### src/rtl/pulse_train_scheduler.sv
// Pulse train scheduler: trains of fixed-width pulses separated by programmable low gaps.
// Define PTS_RANDOM_SPACING_EN to draw each gap from [min_gap, max_gap] using a 32-bit LFSR.
module pulse_train_scheduler #(
   parameter int unsigned g_cnt_width = 16,
   parameter int unsigned g_num_width = 16,
   parameter logic [31:0] g_seed      = 32'hACE1_2024
) (
   input  logic                   clk_sys_i,
   input  logic                   rst_n_i,
   input  logic                   start_i,
   input  logic                   abort_i,
   input  logic [g_cnt_width-1:0] width_i,
   input  logic [g_cnt_width-1:0] min_gap_i,
   input  logic [g_cnt_width-1:0] max_gap_i,
   input  logic [g_num_width-1:0] count_i,
   output logic                   pulse_o,
   output logic                   busy_o,
   output logic                   done_o,
   output logic                   cfg_err_o,
   output logic [g_num_width-1:0] pulses_sent_o
);

   localparam logic [g_cnt_width-1:0] CntOne = {{(g_cnt_width-1){1'b0}}, 1'b1};
   localparam logic [g_num_width-1:0] NumOne = {{(g_num_width-1){1'b0}}, 1'b1};

   typedef enum logic [1:0] {StIdle, StPulse, StGap} state_e;

   state_e                 state_q, state_d;
   logic [g_cnt_width-1:0] width_q, width_d, min_gap_q, min_gap_d, timer_q, timer_d, gap;
   logic [g_num_width-1:0] count_q, count_d, sent_q, sent_d;
   logic                   pulse_q, pulse_d, busy_q, busy_d, done_q, done_d, err_q, err_d;
   logic                   cfg_load, cfg_bad;

   assign cfg_load = (state_q == StIdle) && start_i && !abort_i;

`ifdef PTS_RANDOM_SPACING_EN
   // x^32+x^22+x^2+x+1 in right-shifting Galois form
   localparam logic [31:0] LfsrTaps = 32'h8020_0003;

   logic [g_cnt_width-1:0] max_gap_q, range, mask, offs;
   logic [31:0]            lfsr_q;
   logic                   gap_enter;

   assign cfg_bad   = (width_i == '0) || (min_gap_i == '0) || (max_gap_i < min_gap_i);
   assign gap_enter = (state_q == StPulse) && (state_d == StGap);

   // Mask the LFSR to the smallest 2^k-1 covering the range, then fold any overshoot back.
   always_comb begin
      range = max_gap_q - min_gap_q;
      mask  = '0;
      for (int unsigned i = 0; i < g_cnt_width; i++) begin
         if ((range >> i) != '0) mask[i] = 1'b1;
      end
      offs = lfsr_q[g_cnt_width-1:0] & mask;
      if (offs > range) offs = offs - (range + CntOne);
      gap = min_gap_q + offs;
   end

   always_ff @(posedge clk_sys_i or negedge rst_n_i) begin
      if (!rst_n_i) begin
         max_gap_q <= '0;
         lfsr_q    <= g_seed;
      end else begin
         if (cfg_load)  max_gap_q <= max_gap_i;
         if (gap_enter) lfsr_q <= lfsr_q[0] ? ((lfsr_q >> 1) ^ LfsrTaps) : (lfsr_q >> 1);
      end
   end
`else
   logic unused_max_gap;

   assign unused_max_gap = ^max_gap_i;
   assign cfg_bad        = (width_i == '0) || (min_gap_i == '0);
   assign gap            = min_gap_q;
`endif

   always_comb begin
      state_d   = state_q;
      width_d   = width_q;
      min_gap_d = min_gap_q;
      count_d   = count_q;
      timer_d   = timer_q;
      sent_d    = sent_q;
      done_d    = 1'b0;
      err_d     = 1'b0;
      unique case (state_q)
         StIdle: begin
            if (cfg_load) begin
               width_d   = width_i;
               min_gap_d = min_gap_i;
               count_d   = count_i;
               sent_d    = '0;
               if (cfg_bad) begin
                  err_d = 1'b1;
               end else begin
                  state_d = StPulse;
                  timer_d = width_i - CntOne;
                  sent_d  = NumOne;
               end
            end
         end
         StPulse: begin
            if (abort_i) begin
               state_d = StIdle;
            end else if (timer_q != '0) begin
               timer_d = timer_q - CntOne;
            end else if ((count_q != '0) && (sent_q == count_q)) begin
               state_d = StIdle;
               done_d  = 1'b1;
            end else begin
               state_d = StGap;
               timer_d = gap - CntOne;
            end
         end
         StGap: begin
            if (abort_i) begin
               state_d = StIdle;
            end else if (timer_q != '0) begin
               timer_d = timer_q - CntOne;
            end else begin
               state_d = StPulse;
               timer_d = width_q - CntOne;
               sent_d  = sent_q + NumOne;
            end
         end
         default: state_d = StIdle;
      endcase
      pulse_d = (state_d == StPulse);
      busy_d  = (state_d != StIdle);
   end

   always_ff @(posedge clk_sys_i or negedge rst_n_i) begin
      if (!rst_n_i) begin
         state_q   <= StIdle;
         width_q   <= '0;
         min_gap_q <= '0;
         count_q   <= '0;
         timer_q   <= '0;
         sent_q    <= '0;
         pulse_q   <= 1'b0;
         busy_q    <= 1'b0;
         done_q    <= 1'b0;
         err_q     <= 1'b0;
      end else begin
         state_q   <= state_d;
         width_q   <= width_d;
         min_gap_q <= min_gap_d;
         count_q   <= count_d;
         timer_q   <= timer_d;
         sent_q    <= sent_d;
         pulse_q   <= pulse_d;
         busy_q    <= busy_d;
         done_q    <= done_d;
         err_q     <= err_d;
      end
   end

   assign pulse_o       = pulse_q;
   assign busy_o        = busy_q;
   assign done_o        = done_q;
   assign cfg_err_o     = err_q;
   assign pulses_sent_o = sent_q;

endmodule

### config.mk
export PLATFORM = asap7
export DESIGN_NAME = pulse_train_scheduler
export DESIGN_NICKNAME = d
export VERILOG_FILES = /design/src/rtl/pulse_train_scheduler.sv
export SDC_FILE = /design/constraint.sdc
export NUM_CORES = 1
export LEC_CHECK = 0
export ABC_AREA = 1
export BUFFER_PORTS_ARGS = -buffer_cell BUFx2_ASAP7_75t_R
export CAP_MARGIN = 20
export CORE_ASPECT_RATIO = 0.6
export CORE_MARGIN = 0.5
export CORE_UTILIZATION = 35
export CORNER = BC
export CTS_CLUSTER_DIAMETER = 50
export CTS_CLUSTER_SIZE = 25
export DETAILED_ROUTE_END_ITERATION = 6
export REMOVE_ABC_BUFFERS = 1
export SYNTH_ARGS = -nofsm -noshare
export SYNTH_HDL_FRONTEND = slang
export SYNTH_SLANG_ARGS = --single-unit
### constraint.sdc
# times in ps, capacitances in fF
create_clock -name clk_sys_i -period 460 [get_ports clk_sys_i]
set_clock_uncertainty 10 [all_clocks]
set_input_delay 69 -clock clk_sys_i [delete_from_list [all_inputs] [get_ports clk_sys_i]]
set_output_delay 69 -clock clk_sys_i [all_outputs]
set_load 0.5 [all_outputs]
-- Word level (Yosys, flattened, before mapping)
Index checks and enable logic that the tools add are counted.
- add/sub/neg operators: 5
- equal/unequal tests: 10
- mux-type cells: 28
- reductions and logical operators: 16
- operator list (operator ; count):
    $mux W16 ; 10
    $sub A16 B1 Y16 const B ; 4
    $pmux W16 S3 ; 1
    $logic_not A16 Y1 ; 2
    $pmux W16 S2 ; 1
    $reduce_bool A16 Y1 ; 2
    $add A16 B1 Y16 const B ; 1
    $eq A16 B16 Y1 ; 1
    $mux W2 ; 7
    $ne A2 B2 Y1 const B ; 5
    $mux W1 ; 8
    $pmux W2 S3 ; 1
    $reduce_and A6 Y1 ; 1
    $eq A2 B1 Y1 const B ; 2
    $reduce_and A4 Y1 ; 1
    $reduce_bool A2 Y1 ; 2
    $logic_and A1 B1 Y1 ; 3
    $ne A3 B3 Y1 const B ; 1
    $reduce_bool A3 Y1 ; 1
    $eq A2 B2 Y1 const B ; 1
    $logic_not A2 Y1 ; 1
    $reduce_and A2 Y1 ; 1
    $logic_not A1 Y1 ; 1
    $logic_or A1 B1 Y1 ; 1
- register bits after elaboration: 86
- output and inout bits: 20
- logic and storage cells: 69

-- Depth between registers and ports, before layout
Gate-level depths: netlist of the first run.
- depth after elaboration: 7
- depth in mapped cells: 13
- gate-level depth less buffers: 11

-- Least setup slack after synthesis of the first run
Ideal clock, no wire load.
- path type: in2reg
- start point: in width_i[3]
- end point: reg timer_q[7]
- library setup time: 15.2 ps
- arrival time: 235.4 ps
- slack: 199.5 ps
- stages on the path: 11
- path buffers: 1
- cell sequence: NOR2x1 NAND2x2 NOR2x2 NAND2x2 NOR2x1 NAND2x1 NAND2x1 OAI21x1 NAND2x2 BUFx6f OAI21x1
- cells in the longest elaborated chain, start to end: 4
- ends and longest elaborated chain (what ; line ; text):
    start: declaration ; 12 ; input logic [g_cnt_width-1:0] width_i,
    $sub A16 B1 Y16 or $logic_not A16 Y1 (tied branches) ; 96, 72 ;
    $mux W16 or $logic_or A1 B1 Y1 (tied branches) ; 92, 72 ;
    $mux W16 or $ne A2 B2 Y1 (tied branches) ; -- ;
    $pmux W16 S3 or $reduce_and A6 Y1 (tied branches) ; -- ;
    end signal: assignment ; 148 ; timer_q <= timer_d;
    end: declaration ; 29 ; logic [g_cnt_width-1:0] width_q, width_d, min_gap_q, min_gap_d, timer_q, timer_d, gap;
Parallel ways exist; a longest one is shown, timed or not. The select of a mux whose other input is x is not followed.
A chain may end at the register's enable or synchronous reset.

-- Worst setup path in the final report of the first run
- start point: reg state_q[1]
- end point: reg timer_q[8]
- cells in the longest elaborated chain, start to end: 5
- ends and longest elaborated chain (what ; line ; text):
    start: declaration ; 28 ; state_e state_q, state_d;
    start signal: assignment ; 133 ; state_q <= StIdle;
    start signal: assignment ; 144 ; state_q <= state_d;
    $logic_not A2 Y1 ; 34, 85 ;
    $logic_and A1 B1 Y1 (2 in a row) ; 34 ; assign cfg_load = (state_q == StIdle) && start_i && !abort_i;
    $ne A2 B2 Y1 (no source line) ; -- ;
    $reduce_and A6 Y1 (no source line) ; -- ;
Parallel ways exist; a longest one is shown, timed or not.

==> impl_metrics.toml, run 1 <==
[cts]
numCtsBuffers = 9
path_clk_slew_ps = 22
cts.sinks = 85
clkLatencyLatePin_ps = 52
cts_max_level = 3
clockBufferDepth = 2
ctsResizeCount = 0
cts_tree = "done"
cts_setup_buffers = 0
clock-root-buffer = "BUFx4"
postCtsHoldBufs = 0

[synthesis]
ys.flop_type = "DFFASRHQNx1"
avgSynthCellArea_um2 = 0.128
synth_top_area_cell = "DFFASRHQNx1"
synth_seq_cells = 85
syn_area_um2 = 94.7
syn_inst = 739
synthArstFlopShare = 1.00
yosysTopAreaCellShare = 0.340
ys_warn_count = 1
synthTopCellsByArea = "DFFASRHQNx1, NOR2x1, NAND2x1"
ys_types = 35
yosysSeqAreaShare = 0.340

[final_layout]
drive_above_1_share = 0.212
final_common_cell = "NOR2x1"
nNetsFinal = 953
mostFrequentLayoutCells = "NOR2x1, NAND2x1, DFFASRHQNx1, TIEHIx1, INVx1"
diodes = 0
synthToLayoutAreaGrowth_pct = 12.6
final_util = 0.397

[grt]
grt_remaining_overflow = 0
grt_pass1_vias = 6154
grt_pass1_wl_mm = 3.34
grt_max_degree = 89
grt_usage = 0.0872

[timing]
period_share = 0.700
rsz0062_at_grt = "false"
drv_slew = 0
worst_pin_slew_ps = 200
fin_crit_ps = 322
timing.slew.headroom = 0.376
final-setup-viol-count = 0
setup_tns_ps = 0
setup_ws_ps = 138
hold_violations = 0
fmax_ghz = 3.11

[status]
status = "finished, final reports clean"

[route]
drc_errors = 0
antenna_left = 0
drt-total-wl_mm = 2.14
first_pass_iters = 3
post_drt_wl_per_cell_um = 2.18
num_vias = 6881
drt-vias-per-instance = 6.99
first_iter_violations = 168

[worst_setup_path]
cp.required_ps = 489
crit_buf_inv = 2
critical_path_arrival_ps = 351
crit_top_cell = "NOR2x1"
critPathKind = "flop to flop"
reg2reg_from = "state_q[1]$_DFF_PN0_"
r2r_slack_ps = 138
critPathTopFamily = "compound AO/OA/AOI/OAI gates"
critPathCapture = "timer_q[8]$_DFFE_PN0P_"
worstReg2RegEnd = "timer_q[8]$_DFFE_PN0P_"
worstSetupStartpoint = "state_q[1]$_DFF_PN0_"
endpoint_kind = "flop"
crit_fanout = 12
crit_path_max_incr_delay_ps = 61
rr_worst_depth = 9
cp_slowest_cell = "AOI21x1"
startpoint_type = "flop"
crit_chain = "INVx1 > NOR2x1 > NOR2x1 > AOI21x1 > INVx1 > AO21x1 > NAND2x1 > NOR2x1 > OAI21x1"
crit_cells = 9

[pwr]
leakage_nw = 53.7
finalPower_mw = 1.01
p_per_area_mw_per_mm2 = 9430
ir_drop_mv = 2.69

[placement]
dpl.hpwl_mm = 1.66
io_buffers = 71
place.gp.congestion = 0.577
post-place-ws_ps = 143

[floorplanning]
die_h_um = 13.7
die_w_um = 22.2
rows = 47
core_area_um2 = 269
initial_core_util = 0.353
die_area_um2 = 306
pin_count = 88

[min_path]
hp-class = "input pin to flop"

[flow_run]
cap_violations = 0
==> cells by family after synthesis <==
logic type	synth area share
compound gates	0.204
xor+xnor	0.0643
buf+inv	0.0591
flops	0.340
other cells	0.000462
simple gates	0.332
==> power breakdown <==
group	leakage [nW]	internal, mW	switching (mW)
logic	42.6	0.200	0.239
clock network	1.54	0.0911	0.106
registers	9.48	0.291	0.0793
total	53.7	0.582	0.424
==> Yosys cell counts, types with 6 or more instances <==
library cell  count
AND4x1            8
NAND2x1          96
AOI21x1          25
NOR3x1           10
XOR2x2           26
NOR2x1          140
AND2x2           19
NAND3x1           7
OR2x2             6
INVx1            74
NOR2x2            6
OAI21x1          56
OA21x2           14
OR4x1             6
AND3x1           24
AO21x1           72
AOI211x1          6
DFFASRHQNx1      85
XNOR2x2          12
BUFx2            18
NAND2x2           6
==> per-layer routing <==
| metal | vias up | routed length (um) | global-route usage |
|---|---|---|---|
| M5 | 0 | 39 | 0.0147 |
| M7 | - | 0 | 0 |
| M3 | 356 | 851 | 0.137 |
| M1 | 2592 | - | - |
| M2 | 3871 | 1040 | 0.249 |
| M6 | 0 | 0 | 0 |
| M4 | 62 | 212 | 0.0303 |
==> final cells by class <==
class                           count  area (um^2)
Sequential cell                    85         32.2
Fill cell                        1422          162
Multi-Input combinational cell    551         56.9
Clock buffer                       12         1.56
Inverter                           78         3.47
Tap cell                           94         2.74
Clock inverter                      4        0.335
Timing Repair Buffer               75         5.76
Tie cell                           85         3.72
==> flip-flops by register name, indices dropped and copies added (netlist names) <==
signal / flops
cfg_err_o: 1
gap: 16
timer_q: 16
pulses_sent_o: 16
width_q: 16
count_q: 16
done_o: 1
state_q: 2
busy_o: 1
==> per-stage QoR <==
step / cells / hold WS [ps] / area (um^2)
after floorplan: 799 / 37.6 / 96.3
after global placement: 967 / 39.6 / 105
after detailed placement: 968 / 39.6 / 105
after CTS: 984 / 16.1 / 107
after global routing: 984 / 14.2 / 107
final: 984 / 17.6 / 107
==> worst min path at each step <==
stage                           start                       to  slack, ps  cells past startpoint
2_1_floorplan  timer_q[3]$_DFFE_PN0P_   timer_q[3]$_DFFE_PN0P_         38                      3
3_3_place_gp   timer_q[3]$_DFFE_PN0P_   timer_q[3]$_DFFE_PN0P_         40                      3
3_5_place_dp   timer_q[3]$_DFFE_PN0P_   timer_q[3]$_DFFE_PN0P_         40                      3
4_1_cts                   count_i[11]  count_q[11]$_DFFE_PN0P_         16                      2
5_1_grt                   count_i[13]  count_q[13]$_DFFE_PN0P_         14                      2
6_report                  count_i[11]  count_q[11]$_DFFE_PN0P_         18                      2
Note: power is estimated with default switching activity, not from simulation.
==> run 2: changes to the inputs <==
- clock period: 460 -> 300 ps (I/O delays scaled with it)
==> impl_metrics.toml, run 2 (synthesis gave the netlist of run 1 again) <==
[timing]
drv_slew = 0
timing.slew.headroom = 0.350
fin_crit_ps = 277
hold_violations = 0
rsz0062_at_grt = "false"
final-setup-viol-count = 0
hold_ws_ps = 4.06
worst_pin_slew_ps = 208
fmax_ghz = 3.61
period_share = 0.924

[floorplanning]
initial_core_util = 0.353
rows = 47
pin_count = 88
die_h_um = 13.7
die_w_um = 22.2
die_area_um2 = 306
core_area_um2 = 269

[worst_setup_path]
startpoint_type = "flop"
worstSetupStartpoint = "timer_q[0]$_DFFE_PN0P_"
crit_fanout = 8
critPathKind = "flop to flop"
endpoint_kind = "flop"
cp_slowest_cell = "DFFASRHQNx1"
crit_top_cell = "NAND2x2"
crit_path_max_incr_delay_ps = 57
critPathTopFamily = "simple AND/OR/NAND/NOR gates"
reg2reg_from = "timer_q[0]$_DFFE_PN0P_"
crit_buf_inv = 0
crit_chain = "NAND2x2 > NOR2x2 > NAND2x2 > NOR2x2 > NAND2x2 > AO21x1 > NOR2x1 > NAND2x1 > NAND2x1 > NOR2x1"
critical_path_arrival_ps = 304
cp.required_ps = 327

[route]
drt-vias-per-instance = 6.84
num_vias = 7125
first_iter_violations = 106
drt-total-wl_mm = 2.18
antenna_left = 0
first_pass_iters = 4
drc_errors = 0
post_drt_wl_per_cell_um = 2.09

[cts]
cts_max_level = 3
ctsResizeCount = 0
clock-root-buffer = "BUFx4"
clockBufferDepth = 2
postCtsHoldBufs = 46
cts_setup_buffers = 0
cts.sinks = 85
path_clk_slew_ps = 20
numCtsBuffers = 9
cts_tree = "done"
clkLatencyLatePin_ps = 50

[pwr]
p_per_area_mw_per_mm2 = 14300
finalPower_mw = 1.59
ir_drop_mv = 3.66
leakage_nw = 56.7

[min_path]
min-delay-start = "width_i[4]"
hp-class = "input pin to flop"

[final_layout]
final_util = 0.414
design_area_um2 = 111
nNetsFinal = 1010
final_common_cell = "NOR2x1"
diodes = 0
instances_no_fill = 1041
fill_cells = 1398
mostFrequentLayoutCells = "NOR2x1, BUFx2, NAND2x1, DFFASRHQNx1, TIEHIx1"
synthToLayoutAreaGrowth_pct = 17.3
drive_above_1_share = 0.260

[placement]
dpl-instance-area_um2 = 106
dp.cells = 978
io_buffers = 71
place.gp.congestion = 0.593
dpl.hpwl_mm = 1.67

[grt]
grt_max_degree = 89
grt_pass1_vias = 6290
grt_remaining_overflow = 0
grt_pass1_wl_mm = 3.37
grt_usage = 0.0886

[flow_run]
cap_violations = 0

[status]
status = "finished, final reports clean"
==> run 2: worst reg2reg max path, stage by stage (launching register included) <==
cell	delay [ps]
DFFASRHQNx1	57
NAND2x2	21
NOR2x2	21
NAND2x2	27
NOR2x2	18
NAND2x2	14
AO21x1	31
NOR2x1	29
NAND2x1	19
NAND2x1	10
NOR2x1	8
==> run 2: final timing paths <==
path / end / slack, ps / depth (start not counted)
max: pulses_sent_o[6]$_DFFE_PN0P_ / 23 / 10
max reg2reg: pulses_sent_o[6]$_DFFE_PN0P_ / 23 / 10
max in group asynchronous: width_q[11]$_DFFE_PN0P_ / 205 / 3
min in group asynchronous: count_q[11]$_DFFE_PN0P_ / 5 / 3
min: width_q[4]$_DFFE_PN0P_ / 4 / 2
min reg2reg: timer_q[3]$_DFFE_PN0P_ / 41 / 3
==> run 2: layer usage <==
metal  global-route usage  wire length, um  vias to the layer above  share of wire
M3                  0.137              850                      407           0.39
M4                 0.0272              206                       56          0.095
M2                  0.260             1090                     3956           0.50
M7                      0                0                        -              0
M6                      0                0                        0              0
M1                      -                -                     2706              -
M5                 0.0135               34                        0          0.016
==> run 2: cell type report <==
cell class	instances	area (um^2)	share of cell area
multi-input cells	551	56.9	0.512
flip-flops and latches	85	32.2	0.290
repair buffers	132	9.94	0.0895
tie cells	85	3.72	0.0335
inverters	78	3.47	0.0312
well taps	94	2.74	0.0247
clock buffers	15	2.04	0.0184
clock inverters	1	0.0875	0.000787
==> run 2: metrics by stage <==
stage / setup slack [ps] / setup TNS [ps]
2_1_floorplan: -232 / -10151
3_5_place_dp: 22.0 / 0
5_1_grt: 8.80 / 0
3_3_place_gp: 23.5 / 0
6_report: 22.8 / 0
4_1_cts: 22.5 / 0
==> run 2: report_power, final <==
group	switching [mW]	leakage [nW]	internal [mW]
sequential	0.119	9.48	0.447
clock	0.153	1.78	0.175
combinational	0.374	45.5	0.320
total	0.645	56.7	0.942
==> run 3: changes to the inputs <==
- CTS_CLUSTER_SIZE: 25 -> not set
- SKIP_LAST_GASP: not set -> 1
- clock period: 300 -> 277 ps (I/O delays scaled with it)
==> impl_metrics.toml, run 3 (synthesis gave the netlist of run 1 again) <==
[final_layout]
drive_above_1_share = 0.271
design_area_um2 = 112
nNetsFinal = 1027
instances_no_fill = 1056
synthToLayoutAreaGrowth_pct = 18.3
diodes = 0
mostFrequentLayoutCells = "NOR2x1, BUFx2, NAND2x1, DFFASRHQNx1, TIEHIx1"
final_common_cell = "NOR2x1"

[route]
dr_wl_m3_um = 873
drt-total-wl_mm = 2.22
antenna_left = 0
wl_m4_um = 186
first_iter_violations = 152
drc_errors = 0
num_vias = 7239
first_pass_iters = 4
post_drt_wl_per_cell_um = 2.11
drt-vias-per-instance = 6.86
m2_length_mm = 1.12

[timing]
hold_violations = 0
setup_ws_ps = 13.3
fin_crit_ps = 264
rsz0062_at_grt = "false"
drv_slew = 0
timing.slew.headroom = 0.571
fmax_ghz = 3.79
period_share = 0.952
final-setup-viol-count = 0
worst_pin_slew_ps = 137

[floorplanning]
die_area_um2 = 306
rows = 47
pin_count = 88
core_area_um2 = 269
die_w_um = 22.2
initial_core_util = 0.353
die_h_um = 13.7

[grt]
grt_pass1_wl_mm = 3.45
grt_usage = 0.0901
grt_pass1_vias = 6533
grt_max_degree = 54
grt_remaining_overflow = 0

[worst_setup_path]
endpoint_kind = "flop"
critical_path_arrival_ps = 288
startpoint_type = "flop"
critPathKind = "flop to flop"
crit_fanout = 17
cp.required_ps = 302

[cts]
path_clk_slew_ps = 21
clockBufferDepth = 2
cts_max_level = 3
clkLatencyLatePin_ps = 51
clock-root-buffer = "BUFx4"
numCtsBuffers = 9
cts_tree = "done"
cts.sinks = 85

[status]
status = "finished, final reports clean"

[placement]
io_buffers = 71
place.gp.congestion = 0.586
dpl-instance-area_um2 = 107
dp.cells = 991
post-place-ws_ps = 8.77
dpl.hpwl_mm = 1.76

[pwr]
leakage_nw = 57.7
p_per_area_mw_per_mm2 = 14900
ir_drop_mv = 3.40

[flow_run]
cap_violations = 0

[min_path]
hp-class = "input pin to flop"
## run 3: path summary, 6_finish.rpt
kind / end / startpoint / slack (ps) / depth (start not counted)
worst min register to register: timer_q[3]$_DFFE_PN0P_ / timer_q[3]$_DFFE_PN0P_ / 41 / 3
min in group asynchronous: count_q[11]$_DFFE_PN0P_ / rst_n_i / 8 / 2
worst max-delay path: timer_q[1]$_DFFE_PN0P_ / timer_q[11]$_DFFE_PN0P_ / 13 / 9
worst max register to register: timer_q[1]$_DFFE_PN0P_ / timer_q[11]$_DFFE_PN0P_ / 13 / 9
max in group asynchronous: pulses_sent_o[2]$_DFFE_PN0P_ / rst_n_i / 167 / 3
worst min-delay path: count_q[0]$_DFFE_PN0P_ / count_i[0] / 4 / 3
## run 3: cell type report
| cell class | instances | area (um^2) |
|---|---|---|
| fillers | 1445 | 157 |
| multi-input cells | 551 | 56.9 |
| flip-flops and latches | 85 | 32.2 |
| repair buffers | 149 | 11.5 |
| tie cells | 85 | 3.72 |
| inverters | 78 | 3.47 |
| well taps | 94 | 2.74 |
| clock buffers | 13 | 1.47 |
| clock inverters | 1 | 0.0729 |
## run 3: routing by layer
layer | global-route usage | share of wire
M4 | 0.0252 | 0.084
M2 | 0.262 | 0.51
M3 | 0.142 | 0.39
M5 | 0.0152 | 0.018
M6 | 0 | 0
M7 | 0 | 0
## run 3: metrics by stage
| step | setup TNS (ps) | hold WS (ps) | utilization | power, mW |
|---|---|---|---|---|
| floorplan | -11968 | 14.6 | - | 1.24 |
| global placement | 0 | 40.8 | 0.398 | 1.36 |
| detailed placement | 0 | 39.6 | 0.398 | 1.37 |
| CTS | 0 | 2.35 | 0.417 | 1.67 |
| global route | 0 | 0.559 | 0.417 | 1.73 |
| finish | 0 | 3.79 | 0.417 | 1.67 |
## run 3: critical path, cell delays in order (launching register included)
cell and delay, ps:
DFFASRHQNx1 52, NAND2x1 24, NOR2x1 22, NAND2x1 24, NOR3x1 22, NAND3x1 15
NOR2x1 10, AOI21x1 13, NAND2x2 31, OAI21x1 19
## run 3: what timing repair did
action,in CTS,in global routing
endpoints found under the setup margin,0,4
setup buffers,0,1
resized for setup,0,0
hold buffers,50,0
hold endpoints to repair,51,0
## run 3: power by group
group | switching, mW | leakage [nW] | internal, mW
logic | 0.411 | 47.0 | 0.358
registers | 0.125 | 9.48 | 0.483
clock network | 0.162 | 1.20 | 0.129
